<file path="config.mk">
export PLATFORM = ihp-sg13g2
export DESIGN_NAME = variable_delay_line_flat
export DESIGN_NICKNAME = d
export VERILOG_FILES = /design/src/rtl/variable_delay_line_if.sv /design/src/rtl/variable_delay_line.sv /design/src/flat_wrapper.sv
export SDC_FILE = /design/constraint.sdc
export NUM_CORES = 1
export LEC_CHECK = 0
export BUFFER_PORTS_ARGS = -buffer_cell sg13g2_buf_2
export CORE_MARGIN = 20
export CORE_UTILIZATION = 54
export CTS_BUF_LIST = sg13g2_buf_8
export CTS_CLUSTER_DIAMETER = 80
export DETAILED_ROUTE_END_ITERATION = 10
export GPL_TIMING_DRIVEN = 0
export PLACE_DENSITY_LB_ADDON = 0.1
export SYNTH_ARGS = -nofsm -noshare
export SYNTH_HDL_FRONTEND = slang
export SYNTH_SLANG_ARGS = --single-unit
</file>
<file path="constraint.sdc">
create_clock -name CLK -period 2.79 [get_ports CLK]
set_input_delay 0.279 -clock CLK [delete_from_list [all_inputs] [get_ports CLK]]
set_output_delay 0.279 -clock CLK [all_outputs]
set_load 0.02 [all_outputs]
</file>
<file path="src/rtl/variable_delay_line_if.sv">
// variable_delay_line_if
//   Bundles the sample stream, flow-control and delay-configuration signals
//   of variable_delay_line.
//   master : upstream/controller side (drives samples, STALL, FLUSH, config)
//   slave  : the delay line itself
//   Signals:
//     IN_VALID/IN_DATA/IN_READY  input sample handshake
//     STALL, FLUSH               pipeline freeze / discard
//     CFG_WE/CFG_DELAY/CFG_BUSY  delay change request and pending flag
//     CUR_DELAY, OCCUPANCY       delay in effect, samples inside the tap window
//     OUT_VALID/OUT_DATA         delayed sample (data zero when not valid)
`timescale 1ns/1ps
interface variable_delay_line_if #(
    parameter int WIDTH   = 8,
    parameter int DEPTH_W = 5
);
    logic               IN_VALID;
    logic [WIDTH-1:0]   IN_DATA;
    logic               IN_READY;
    logic               STALL;
    logic               FLUSH;
    logic               CFG_WE;
    logic [DEPTH_W-1:0] CFG_DELAY;
    logic               CFG_BUSY;
    logic [DEPTH_W-1:0] CUR_DELAY;
    logic               OUT_VALID;
    logic [WIDTH-1:0]   OUT_DATA;
    logic [DEPTH_W-1:0] OCCUPANCY;

    modport master (
        output IN_VALID, IN_DATA, STALL, FLUSH, CFG_WE, CFG_DELAY,
        input  IN_READY, CFG_BUSY, CUR_DELAY, OUT_VALID, OUT_DATA, OCCUPANCY
    );

    modport slave (
        input  IN_VALID, IN_DATA, STALL, FLUSH, CFG_WE, CFG_DELAY,
        output IN_READY, CFG_BUSY, CUR_DELAY, OUT_VALID, OUT_DATA, OCCUPANCY
    );
endinterface

</file>
<file path="src/rtl/variable_delay_line.sv">
// variable_delay_line
//   Multi-channel delay line: WIDTH-bit samples with a valid flag move through
//   MAX_DEPTH register stages; the output is tapped at stage CUR_DELAY-1.
//   A new delay is only applied once the tap window is empty, so in-flight
//   samples always leave at the delay they entered with.
//   Ports:
//     CLK    rising-edge clock
//     RESET  synchronous, active-high reset
//     bus    variable_delay_line_if.slave (samples, STALL/FLUSH, config, status)
`timescale 1ns/1ps
module variable_delay_line #(
    parameter int WIDTH         = 8,
    parameter int MAX_DEPTH     = 16,
    parameter int DEPTH_W       = 5,
    parameter int DEFAULT_DELAY = 4
) (
    input  logic                     CLK,
    input  logic                     RESET,
    variable_delay_line_if.slave     bus
);

    localparam logic [DEPTH_W-1:0] MAX_D   = DEPTH_W'(MAX_DEPTH);
    localparam int                 DEF_INT = (DEFAULT_DELAY < 1) ? 1 :
                                             (DEFAULT_DELAY > MAX_DEPTH) ? MAX_DEPTH :
                                             DEFAULT_DELAY;
    localparam logic [DEPTH_W-1:0] DEF_D   = DEPTH_W'(DEF_INT);

    typedef enum logic {RUN, DRAIN} state_t;

    state_t             state, next_state;
    logic               stage_valid [MAX_DEPTH];
    logic [WIDTH-1:0]   stage_data  [MAX_DEPTH];
    logic [DEPTH_W-1:0] cur_delay;
    logic [DEPTH_W-1:0] pending;
    logic [DEPTH_W-1:0] occupancy;
    logic               in_ready;
    logic               accept;
    logic               tap_valid;
    logic [WIDTH-1:0]   tap_data;
    logic [DEPTH_W-1:0] cfg_clamped;
    logic               apply_delay;
    logic [DEPTH_W-1:0] new_delay;
    logic [DEPTH_W-1:0] flush_delay;

    function automatic logic [DEPTH_W-1:0] clamp_delay(input logic [DEPTH_W-1:0] d);
        if (d == '0)
            return DEPTH_W'(1);
        else if (d > MAX_D)
            return MAX_D;
        else
            return d;
    endfunction

    assign cfg_clamped = clamp_delay(bus.CFG_DELAY);
    assign accept      = bus.IN_VALID && in_ready;

    // A config write in the apply cycle is the latest request, so it beats PENDING.
    assign new_delay   = bus.CFG_WE ? cfg_clamped : pending;

    // Flush: direct config write first, then any pending change, else keep.
    assign flush_delay = bus.CFG_WE         ? cfg_clamped :
                         (state == DRAIN)   ? pending     :
                                              cur_delay;

    // State register
    always_ff @(posedge CLK) begin
        if (RESET)
            state <= RUN;
        else
            state <= next_state;
    end

    // Next-state logic; apply_delay marks the edge on which CUR_DELAY changes
    // outside of a flush.
    always_comb begin
        next_state  = state;
        apply_delay = 1'b0;
        case (state)
            RUN: begin
                if (bus.CFG_WE) begin
                    if (occupancy == '0 && !accept)
                        apply_delay = 1'b1;
                    else
                        next_state = DRAIN;
                end
            end
            DRAIN: begin
                if (occupancy == '0) begin
                    apply_delay = 1'b1;
                    next_state  = RUN;
                end
            end
            default: next_state = RUN;
        endcase
        if (bus.FLUSH)
            next_state = RUN;
    end

    // Output logic of the controller
    always_comb begin
        in_ready     = (state == RUN) && !bus.STALL && !bus.FLUSH;
        bus.CFG_BUSY = (state == DRAIN);
    end

    assign bus.IN_READY = in_ready;

    // Output tap: compare against each legal delay so the select never
    // indexes past the stage array.
    always_comb begin
        tap_valid = 1'b0;
        tap_data  = '0;
        for (int k = 0; k < MAX_DEPTH; k++) begin
            if (cur_delay == DEPTH_W'(k + 1)) begin
                tap_valid = stage_valid[k];
                tap_data  = stage_data[k];
            end
        end
    end

    // Stages whose valid bit was cleared by a delay change may still hold
    // old data, so the output data is masked by valid.
    assign bus.OUT_VALID = tap_valid;
    assign bus.OUT_DATA  = tap_valid ? tap_data : '0;
    assign bus.CUR_DELAY = cur_delay;
    assign bus.OCCUPANCY = occupancy;

    // Datapath: stage shift, occupancy tracking and delay registers.
    always_ff @(posedge CLK) begin
        if (RESET || bus.FLUSH) begin
            for (int k = 0; k < MAX_DEPTH; k++) begin
                stage_valid[k] <= 1'b0;
                stage_data[k]  <= '0;
            end
            occupancy <= '0;
            if (RESET) begin
                cur_delay <= DEF_D;
                pending   <= DEF_D;
            end else begin
                cur_delay <= flush_delay;
            end
        end else begin
            if (!bus.STALL) begin
                stage_valid[0] <= accept;
                stage_data[0]  <= accept ? bus.IN_DATA : '0;
                for (int k = 1; k < MAX_DEPTH; k++) begin
                    stage_valid[k] <= stage_valid[k-1];
                    stage_data[k]  <= stage_data[k-1];
                end
                case ({accept, tap_valid})
                    2'b10:   occupancy <= occupancy + DEPTH_W'(1);
                    2'b01:   occupancy <= occupancy - DEPTH_W'(1);
                    default: occupancy <= occupancy;
                endcase
            end
            if (bus.CFG_WE)
                pending <= cfg_clamped;
            // Applying a new delay drops everything, including stale entries
            // beyond the old tap that would otherwise surface at a longer delay.
            if (apply_delay) begin
                cur_delay <= new_delay;
                occupancy <= '0;
                for (int k = 0; k < MAX_DEPTH; k++)
                    stage_valid[k] <= 1'b0;
            end
        end
    end

endmodule

</file>
<file path="src/flat_wrapper.sv">
// flat-port wrapper written by rule: the top's interface ports become plain ports
module variable_delay_line_flat 
#(
    parameter int WIDTH         = 8,
    parameter int MAX_DEPTH     = 16,
    parameter int DEPTH_W       = 5,
    parameter int DEFAULT_DELAY = 4
)
  (CLK, RESET, bus_IN_VALID, bus_IN_DATA, bus_STALL, bus_FLUSH, bus_CFG_WE, bus_CFG_DELAY, bus_IN_READY, bus_CFG_BUSY, bus_CUR_DELAY, bus_OUT_VALID, bus_OUT_DATA, bus_OCCUPANCY);
  variable_delay_line_if #(.WIDTH(WIDTH), .DEPTH_W(DEPTH_W)) bus_i ();
  input  logic CLK;
  input  logic RESET;
  input wire logic [$bits(bus_i.IN_VALID)-1:0] bus_IN_VALID;
  input wire logic [$bits(bus_i.IN_DATA)-1:0] bus_IN_DATA;
  input wire logic [$bits(bus_i.STALL)-1:0] bus_STALL;
  input wire logic [$bits(bus_i.FLUSH)-1:0] bus_FLUSH;
  input wire logic [$bits(bus_i.CFG_WE)-1:0] bus_CFG_WE;
  input wire logic [$bits(bus_i.CFG_DELAY)-1:0] bus_CFG_DELAY;
  output wire logic [$bits(bus_i.IN_READY)-1:0] bus_IN_READY;
  output wire logic [$bits(bus_i.CFG_BUSY)-1:0] bus_CFG_BUSY;
  output wire logic [$bits(bus_i.CUR_DELAY)-1:0] bus_CUR_DELAY;
  output wire logic [$bits(bus_i.OUT_VALID)-1:0] bus_OUT_VALID;
  output wire logic [$bits(bus_i.OUT_DATA)-1:0] bus_OUT_DATA;
  output wire logic [$bits(bus_i.OCCUPANCY)-1:0] bus_OCCUPANCY;
  assign bus_i.IN_VALID = bus_IN_VALID;
  assign bus_i.IN_DATA = bus_IN_DATA;
  assign bus_i.STALL = bus_STALL;
  assign bus_i.FLUSH = bus_FLUSH;
  assign bus_i.CFG_WE = bus_CFG_WE;
  assign bus_i.CFG_DELAY = bus_CFG_DELAY;
  assign bus_IN_READY = bus_i.IN_READY;
  assign bus_CFG_BUSY = bus_i.CFG_BUSY;
  assign bus_CUR_DELAY = bus_i.CUR_DELAY;
  assign bus_OUT_VALID = bus_i.OUT_VALID;
  assign bus_OUT_DATA = bus_i.OUT_DATA;
  assign bus_OCCUPANCY = bus_i.OCCUPANCY;
  variable_delay_line #(.WIDTH(WIDTH), .MAX_DEPTH(MAX_DEPTH), .DEPTH_W(DEPTH_W), .DEFAULT_DELAY(DEFAULT_DELAY)) u_core (.CLK(CLK), .RESET(RESET), .bus(bus_i));
endmodule
</file>
==> key figures, run 1 <==
Run status
  – Status: finished with violations
  – Failing checks: fanout limit

Final layout
  – Layout area overhead: 21.4%
  – N_diodes: 0
  – Final non-filler cell area: 17300 um^2
  – Final #Nets: 1205
  – Share of cells above drive strength 1: 0.0988

Die
  – Core Box Area: 25800 um^2
  – I/O pin count: 40
  – Starting Density: 0.553
  – Row Count: 42
  – Die area: 41000 um^2
  – Die height: 202 um
  – Chip width: 202 um
  – Tap Count: 0

STA
  – Final WS setup: 266 ps
  – Setup repair after global routing missed its margin: no
  – Max-fanout violation count: 1
  – Worst slew pin tran: 605 ps
  – Setup-failing EPs final: 0
  – Final period utilization: 0.905
  – Clock Skew: 5.24 ps
  – Max Clk Rate: 396 MHz
  – Fin. Hold Viols: 0
  – Fin Setup TNS: 0 ps
  – Max-slew violations: 0
  – Final hold slack: 156 ps
  – Relative slew slack: 0.759
  – Tmin final: 2520 ps

Worst setup path
  – Worst EP required: 2510 ps
  – Startpoint Class: register
  – Worst Path Arrival: 2250 ps
  – CP endpoint kind: primary output
  – Critical Path Fanout Max: 8
  – Max stage delay cell, worst path: buf_1
  – Slowest stage delay, CP: 290 ps
  – Critical setup path kind: reg2out
  – CP cell instances: buf_8 > buf_1 > nand2b_1 > buf_4 > nor3_2 > buf_1 > a221oi_1 > and4_1 > buf_8 > buf_1 > nor2_1 > buf_2
  – Crit-path most repeated cell: buf_1

Clocking
  – Setup repair bufs after CTS: 0
  – CTS tree: done
  – Clock Path Buffers: 3
  – Clock latency on the worst-skew pair: 300 ps
  – Hold-fix buffers, CTS: 0
  – CTS H-Tree Depth: 5
  – Clk sinks: 160
  – CTS resizes: 0
  – Root buffer cell: buf_8
  – Reg clk slew, reported paths: 30 ps
  – Cts bufs inserted: 49

Place
  – Placed Area: 16100 um^2
  – Hpwl dp: 25000 um
  – Number of port buffers: 37
  – Gpl congestion: 0.495
  – Post-Place Setup Slack: 582 ps

Logic synthesis
  – Top FF cell, synth: dfrbpq_1
  – YS warnings: 1
  – Synth cell types: 33
  – Synth area leader: dfrbpq_1
  – Synth Register Bits: 160
  – Ranking of synthesized cells by area: dfrbpq_1 (55%), nand2_1 (13%), a21oi_1 (9.1%), a22oi_1 (5.8%), nor2_1 (3.3%)
  – Mapped Avg Cell Area: 16.1 um^2
  – Area of the mapped netlist: 14200 um^2
  – Area share of the leading cell type in the synthesized netlist: 0.550
  – Cell count after synthesis: 884
  – Sequential share of the synthesized area: 0.550

Power
  – Total Power: 5.32 mW
  – Power Density: 308 nW/um^2
  – Peak supply drop: 7.01 mV
  – Leakage power: 601 nW

Global routing
  – Vias in the first global route: 6962
  – Total global-route track usage: 0.106
  – Global-route wire length before repair: 49400 um
  – Largest net degree at the start of global routing: 17
  – Grt ovf: 0
  – Initial antenna violation count: 0

Flow run
  – Max cap viols: 0

Drt
  – Metal3 routed WL: 15000 um
  – Metal2 wire length: 15900 um
  – Via count: 7058
  – Post-route ant nets: 0
  – Routed wl Metal4: 1950 um
  – Final WL: 32900 um
  – Vias per inst: 5.96
  – Drt pass-1 iters: 5
  – Top routing layer in use: Metal5
  – Routed wire per std cell: 27.8 um
  – Initial DRC count: 475
  – Number of remaining DRC errors: 0

Worst hold path
  – Type of the most critical hold path: in2reg
[flip-flops by register name, indices dropped and copies added, names as in the netlist]
name and flops:
u_core.bus.CFG_BUSY 1, u_core.bus.CUR_DELAY 5, u_core.bus.OCCUPANCY 5, u_core.pending 5, u_core.stage_data 128, u_core.stage_valid 16
[worst max-delay path, delay by kind of cell, from the launching register on]
family                 cells  cell delay [ps]
buffers and inverters      7             1040
and+or+nand+nor            4              500
DFF                        1              200
AOI/OAI and AO/OA          1              200
[cells by family (layout without fill, tap and decap cells)]
group | Yosys count | count (layout) | synth area share
multiplexers | 19 | 19 | 0.0243
other | 1 | 160 | 0.000510
AND/OR/NAND/NOR | 395 | 395 | 0.223
buffers and inverters | 82 | 223 | 0.0455
AO/OA/AOI/OAI | 226 | 226 | 0.155
flip-flops | 160 | 160 | 0.550
XOR/XNOR | 1 | 1 | 0.00102
[through the flow]
stage / std cells / util
2_1_floorplan: 1043 / -
3_3_place_gp: 1080 / 0.611
3_5_place_dp: 1135 / 0.626
4_1_cts: 1184 / 0.671
5_1_grt: 1184 / 0.671
6_report: 1184 / 0.671
[path summary, 6_finish.rpt]
| path | from | end | slack (ps) | cells past startpoint |
|---|---|---|---|---|
| setup / recovery | u_core.bus.CUR_DELAY[4] | bus_OUT_DATA[6] | 270 | 12 |
| hold / removal | bus_IN_DATA[6] | u_core.stage_data[0][6] | 160 | 3 |
| setup reg to reg | u_core.bus.CUR_DELAY[4] | u_core.bus.OCCUPANCY[2] | 560 | 13 |
| hold reg to reg | u_core.stage_data[15][7] | u_core.stage_data[15][7] | 310 | 2 |
[metal layers]
layer | global-route usage | vias to the layer above
Metal1 | - | 3600
Metal5 | 0.000169 | -
Metal2 | 0.255 | 3165
Metal3 | 0.175 | 283
Metal4 | 0.00365 | 10
[power by group]
group / internal [mW] / total, mW / switching, mW
combinational: 0.0598 / 0.216 / 0.156
clock: 1.28 / 1.98 / 0.694
sequential: 3.12 / 3.12 / 0.00539
[cell type report]
class                           count  area (um^2)
Buffer                             65          543
Clock buffer                       49         1160
Fill cell                        1336         8470
Inverter                           17          105
Multi-Input combinational cell    641         5750
Sequential cell                   160         7840
Tie cell                          160         1160
Timing Repair Buffer               92          735
[synthesized netlist by cell type, types with 4 or more instances]
library cell,n
nand2_1,248
dfrbpq_1,160
a21oi_1,143
a22oi_1,76
nor2_1,65
buf_1,48
nand4_1,23
mux2_1,18
inv_1,16
buf_2,13
and2_1,11
nand2b_1,8
nor2b_1,8
nor3_2,8
nor3_1,5
or2_1,4
[cells in the final DEF, fill, tap and decap left out, types with 3 or more instances in the layout]
cell type  count
nor3_2         8
o21ai_1        3
mux2_1        18
a21oi_1      143
nor2b_1        8
dfrbpq_1     160
nand2_1      248
or2_1          4
buf_2         50
nand3b_1       3
tiehi        160
buf_8         51
nand4_1       23
and2_1        11
and3_1         3
nor2_1        65
nor3_1         5
nand2b_1       8
a22oi_1       76
inv_1         16
or3_1          3
buf_1        103
No activity file was read; power rests on OpenSTA's default activity.
==> inputs of run 2 (changes only) <==
--- a/config.mk
+++ b/config.mk
@@ -7,12 +7,12 @@
 export LEC_CHECK = 0
 export BUFFER_PORTS_ARGS = -buffer_cell sg13g2_buf_2
 export CORE_MARGIN = 20
-export CORE_UTILIZATION = 54
+export CORE_UTILIZATION = 35
 export CTS_BUF_LIST = sg13g2_buf_8
 export CTS_CLUSTER_DIAMETER = 80
 export DETAILED_ROUTE_END_ITERATION = 10
 export GPL_TIMING_DRIVEN = 0
-export PLACE_DENSITY_LB_ADDON = 0.1
+export PLACE_DENSITY = 0.59
 export SYNTH_ARGS = -nofsm -noshare
 export SYNTH_HDL_FRONTEND = slang
 export SYNTH_SLANG_ARGS = --single-unit
==> key figures, run 2 (same netlist as run 1, synthesis figures left out) <==
Global routing
  – Global-route wire length before repair: 51600 um (+4.5%)
  – Grt ovf: 0 (unchanged)
  – Metal4 usage: 0.00674 (+0.00309)
  – Vias in the first global route: 7163 (+2.9%)
  – GRT Max-Usage Layer: Metal2
  – Grt Metal2 use: 0.184 (-0.0714)
  – Initial antenna violation count: 0 (unchanged)
  – Largest net degree at the start of global routing: 17 (unchanged)
  – Total global-route track usage: 0.0785 (-0.0279)
  – GR Layer Usage Metal3: 0.129 (-0.0459)

STA
  – Max-slew violations: 0 (unchanged)
  – Tmin final: 2520 ps (-7.75 ps)
  – Worst slew pin tran: 585 ps (-19.6 ps)
  – Max Clk Rate: 397 MHz (+0.31%)
  – Setup repair after global routing missed its margin: no
  – Fin Setup TNS: 0 ps (unchanged)
  – Final period utilization: 0.902 (-0.00278)
  – Clock Skew: 5.93 ps (+0.693 ps)
  – Setup-failing EPs final: 0 (unchanged)
  – Max-fanout violation count: 1 (unchanged)
  – Relative slew slack: 0.767 (+0.00781)
  – Fin. Hold Viols: 0 (unchanged)

Final layout
  – Commonest cells after routing, fill and taps aside: nand2_1 (248), dfrbpq_1 (160), tiehi (160)
  – Final #Nets: 1205 (unchanged)
  – Non-filler instance count after layout: 1184 (unchanged)
  – Biggest registers after layout: u_core.stage_data x128, u_core.stage_valid x16
  – Max reg flops: 128 (unchanged)
  – Layout area overhead: 21.4% (about the same)
  – N_diodes: 0 (unchanged)
  – Commonest non-fill, non-tap cell in the layout: nand2_1
  – Final non-filler cell area: 17300 um^2 (about the same)
  – Biggest register: u_core.stage_data
  – Share of cells above drive strength 1: 0.0997 (+0.000845)

Worst setup path
  – CP cell instances: buf_8 > buf_1 > nand2b_1 > buf_4 > nor3_2 > buf_1 > a221oi_1 > and4_1 > buf_8 > buf_2 > nor2_1 > buf_2
  – Max stage delay cell, worst path: buf_1
  – Critical setup path kind: reg2out
  – CP endpoint kind: primary output
  – Critical Path Fanout Max: 8 (unchanged)
  – Worst Path Arrival: 2240 ps (about the same)
  – Slowest stage delay, CP: 290 ps (about the same)
  – Worst EP required: 2510 ps (about the same)
  – Startpoint Class: register

Clocking
  – CTS H-Tree Depth: 5 (unchanged)
  – Clock Path Buffers: 3 (unchanged)
  – Clock latency on the worst-skew pair: 310 ps (about the same)
  – Setup repair bufs after CTS: 0 (unchanged)
  – Clk sinks: 160 (unchanged)
  – Cts bufs inserted: 49 (unchanged)
  – Reg clk slew, reported paths: 30 ps (about the same)
  – Root buffer cell: buf_8
  – CTS tree: done

Power
  – Power Density: 308 nW/um^2 (about the same)
  – Peak supply drop: 18.1 mV (+160%)
  – Leakage power: 1460 nW (+140%)

Flow run
  – Max cap viols: 0 (unchanged)

Place
  – Gpl congestion: 0.501 (+1.2%)
  – Number of port buffers: 37 (unchanged)
  – Placed Instances: 1135 (unchanged)
  – Placed Area: 16100 um^2 (unchanged)
  – Hpwl dp: 26600 um (+6.5%)

Die
  – Die height: 242 um (+19%)
  – I/O pin count: 40 (unchanged)
  – Core Box Area: 39500 um^2 (+53%)
  – Tap Count: 0 (unchanged)
  – Die area: 58400 um^2 (+43%)
  – Starting Density: 0.360 (-0.193)
  – Row Count: 52 (+24%)
  – Chip width: 242 um (+19%)

Drt
  – Number of remaining DRC errors: 0 (unchanged)
  – Drt pass-1 iters: 4 (-1)
  – Via count: 6984 (-1.0%)
  – Vias per inst: 5.90 (-1.0%)
  – Routed wire per std cell: 28.7 um (+3.5%)
  – Initial DRC count: 440 (-7.4%)
  – Final WL: 34000 um (+3.5%)
  – Post-route ant nets: 0 (unchanged)

Run status
  – Status: finished with violations
  – Failing checks: fanout limit

Worst hold path
  – Type of the most critical hold path: in2reg
-- run 2: cell types whose count changed in the layout (fill, tap and decap cells not counted) --
| cell | previous run | this run |
|---|---|---|
| buf_2 | 50 | 51 |
| buf_1 | 103 | 102 |
-- run 2: path summary, 6_finish.rpt --
check / startpoint / endpoint / slack [ps] / depth (start not counted)
hold / removal: bus_IN_DATA[4] / u_core.stage_data[0][4] / 150 / 3
setup / recovery: u_core.bus.CUR_DELAY[4] / bus_OUT_DATA[1] / 270 / 12
hold reg to reg: u_core.stage_data[15][2] / u_core.stage_data[15][2] / 300 / 2
setup reg to reg: u_core.bus.CUR_DELAY[4] / u_core.bus.OCCUPANCY[2] / 640 / 13
-- run 2: routing by layer --
metal   wire length, um  part of all wire  vias up
Metal5              110            0.0032        -
Metal4             1680             0.049       11
Metal3            15600              0.46      202
Metal2            16700              0.49     3157
Metal1                -                 -     3614
-- run 2: through the flow --
| stage | utilization | power [mW] | hold WS, ps | setup slack [ps] |
|---|---|---|---|---|
| final | 0.437 | 5.32 | 151 | 274 |
| after global routing | 0.437 | 5.46 | 121 | 98.3 |
| after CTS | 0.437 | 5.34 | 128 | 138 |
| after detailed placement | 0.408 | 3.36 | 296 | 481 |
| after global placement | 0.398 | 3.34 | 295 | 801 |
| after floorplan | - | 3.28 | 279 | 1240 |
-- run 2: report_power, final --
part	switching, mW	internal (mW)
sequential	0.00592	3.12
combinational	0.153	0.0597
clock	0.698	1.28
total	0.857	4.46
-- run 2: area by class of cell --
cell class,instances,area [um^2]
Multi-Input combinational cell,641,5750
Inverter,17,105
Timing Repair Buffer,92,737
Clock buffer,49,1160
Buffer,65,543
Fill cell,2426,22200
Sequential cell,160,7840
Tie cell,160,1160
-- run 2: critical path, delay by kind of cell (launching register included) --
| family | cells | cell delay, ps |
|---|---|---|
| buffers and inverters | 7 | 1020 |
| AND/OR/NAND/NOR | 4 | 560 |
| flip-flops | 1 | 200 |
| AO/OA/AOI/OAI | 1 | 160 |
-- run 2: repair_timing --
item	CTS	global route
gates resized for setup	0	1
endpoints found under the setup margin	0	2
hold buffers	0	0
==> inputs of run 3 (changes only) <==
--- a/config.mk
+++ b/config.mk
@@ -8,7 +8,6 @@
 export BUFFER_PORTS_ARGS = -buffer_cell sg13g2_buf_2
 export CORE_MARGIN = 20
 export CORE_UTILIZATION = 35
-export CTS_BUF_LIST = sg13g2_buf_8
 export CTS_CLUSTER_DIAMETER = 80
 export DETAILED_ROUTE_END_ITERATION = 10
 export GPL_TIMING_DRIVEN = 0
==> key figures, run 3 (same netlist as run 1, synthesis figures left out) <==
Drt
  – Metal2 wire length: 16400 um (-1.6%)
  – Routed wl Metal4: 1910 um (+14%)
  – Final WL: 34200 um (+0.37%)
  – Routed wire per std cell: 28.8 um (+0.37%)
  – Metal3 routed WL: 15700 um (+1.0%)
  – Drt pass-1 iters: 5 (+1)
  – Number of remaining DRC errors: 0 (unchanged)
  – Post-route ant nets: 0 (unchanged)
  – Vias per inst: 5.94 (+0.67%)
  – Initial DRC count: 388 (-12%)
  – Via count: 7031 (+0.67%)

Clocking
  – CTS tree: done
  – Reg clk slew, reported paths: 30 ps (about the same)
  – Root buffer cell: buf_8
  – Hold-fix buffers, CTS: 0 (unchanged)
  – Setup repair bufs after CTS: 0 (unchanged)
  – Cts bufs inserted: 49 (unchanged)
  – CTS H-Tree Depth: 5 (unchanged)
  – Clock latency on the worst-skew pair: 370 ps (+60 ps)
  – CTS resizes: 0 (unchanged)
  – Clk sinks: 160 (unchanged)
  – Clock Path Buffers: 3 (unchanged)

Worst setup path
  – R2R cell count: 13 (unchanged)
  – Startpoint Class: register
  – Worst Path Arrival: 2310 ps (+70 ps)
  – Critical setup path kind: reg2out
  – CP endpoint kind: primary output
  – Worst EP required: 2510 ps (about the same)
  – Worst setup path startpoint: u_core.bus.CUR_DELAY[4]
  – CP cell instances: buf_8 > buf_1 > nand2b_1 > buf_4 > nor3_2 > buf_1 > a221oi_1 > and4_1 > buf_8 > buf_2 > nor2_1 > buf_2
  – Worst path depth: 12 (unchanged)
  – Max stage delay cell, worst path: buf_1
  – Worst r2r src: u_core.bus.CUR_DELAY[4]
  – Crit path max-delay family: buffers and inverters
  – Critical Path Fanout Max: 8 (unchanged)
  – Slowest stage delay, CP: 290 ps (about the same)
  – WP buf/inv: 7 (unchanged)

STA
  – Fin. Hold Viols: 0 (unchanged)
  – Fin Setup TNS: 0 ps (unchanged)
  – Setup repair after global routing missed its margin: no
  – Max Clk Rate: 386 MHz (-2.9%)
  – Relative slew slack: 0.735 (-0.0313)
  – Max-slew violations: 0 (unchanged)
  – Max-fanout violation count: 1 (unchanged)
  – Setup-failing EPs final: 0 (unchanged)
  – Tmin final: 2590 ps (+75.6 ps)
  – Clock Skew: 6.55 ps (+0.621 ps)
  – Worst slew pin tran: 664 ps (+78.6 ps)
  – Final period utilization: 0.929 (+0.0271)

Flow run
  – Max cap viols: 0 (unchanged)

Power
  – Power Density: 329 nW/um^2 (+7.0%)
  – Total Power: 5.81 mW (+9.1%)
  – Leakage power: 1450 nW (-0.73%)
  – Peak supply drop: 25.3 mV (+40%)

Run status
  – Status: finished with violations
  – Failing checks: fanout limit

Global routing
  – Total global-route track usage: 0.0788 (+0.000362)
  – Global-route wire length before repair: 51800 um (+0.31%)
  – Largest net degree at the start of global routing: 17 (unchanged)
  – Grt ovf: 0 (unchanged)
  – Initial antenna violation count: 0 (unchanged)
  – Vias in the first global route: 7166 (+0.042%)

Final layout
  – Max reg flops: 128 (unchanged)
  – Commonest non-fill, non-tap cell in the layout: nand2_1
  – Final Core Density: 0.446 (+0.00881)
  – N_diodes: 0 (unchanged)
  – Share of cells above drive strength 1: 0.0997 (unchanged)
  – Layout area overhead: 23.8%
  – Final #Nets: 1205 (unchanged)
  – Biggest registers after layout: u_core.stage_data x128, u_core.stage_valid x16
  – Biggest register: u_core.stage_data
  – Commonest cells after routing, fill and taps aside: nand2_1 (248), dfrbpq_1 (160), tiehi (160)

Place
  – Hpwl dp: 26600 um (unchanged)
  – Gpl congestion: 0.501 (unchanged)
  – Number of port buffers: 37 (unchanged)

Die
  – Starting Density: 0.360 (unchanged)
  – Die area: 58400 um^2 (unchanged)
  – Die height: 242 um (unchanged)
  – Row Count: 52 (unchanged)
  – I/O pin count: 40 (unchanged)
  – Core Box Area: 39500 um^2 (unchanged)
  – Chip width: 242 um (unchanged)
  – Tap Count: 0 (unchanged)

Worst hold path
  – Min-delay src: bus_IN_DATA[4]
  – Type of the most critical hold path: in2reg
  – Hold depth: 3 (unchanged)
[run 3: cell count changes in the layout (fill, tap and decap cells not counted)]
cell    before  now
buf_16       0   16
buf_8       51   35
[run 3: path summary, 6_finish.rpt]
kind / endpoint / slack, ps
setup / recovery: bus_OUT_DATA[5] / 200
hold / removal: u_core.stage_data[0][4] / 90
setup reg to reg: u_core.bus.OCCUPANCY[2] / 630
hold reg to reg: u_core.stage_data[15][2] / 300
[run 3: per-stage QoR]
step	std cells	area, um^2	hold WS, ps	setup WS [ps]
floorplan	1043	15400	279	1240
global placement	1080	15700	295	801
detailed placement	1135	16100	296	481
CTS	1184	17600	65.4	73.3
global route	1184	17600	54.6	31.5
finish	1184	17600	87.3	198
[run 3: per-layer routing]
layer,vias to the layer above,track usage,share of wire
Metal5,-,0.000711,0.0032
Metal4,14,0.00741,0.056
Metal2,3187,0.183,0.48
Metal1,3609,-,-
Metal3,221,0.131,0.46
[run 3: final cells by class]
class                           instances  area (um^2)
Timing Repair Buffer                   92          737
Tie cell                              160         1160
Sequential cell                       160         7840
Multi-Input combinational cell        641         5750
Fill cell                            2398        21900
Inverter                               17          105
Buffer                                 65          543
Clock buffer                           49         1500
[run 3: worst reg2reg max path, stage delays in order (launching register included)]
cell      delay (ps)
dfrbpq_1         210
buf_8             90
buf_1            160
nand2b_1         120
buf_4            110
nor3_2            50
buf_1            220
a221oi_1         210
and4_1           210
buf_8             90
buf_2            180
inv_8             60
mux2_2           160
a221oi_1         140
[run 3: power by group]
part	switching (mW)	total, mW	internal (mW)
Clock	0.768	2.47	1.70
Sequential	0.00597	3.13	3.12
Combinational	0.154	0.213	0.0597
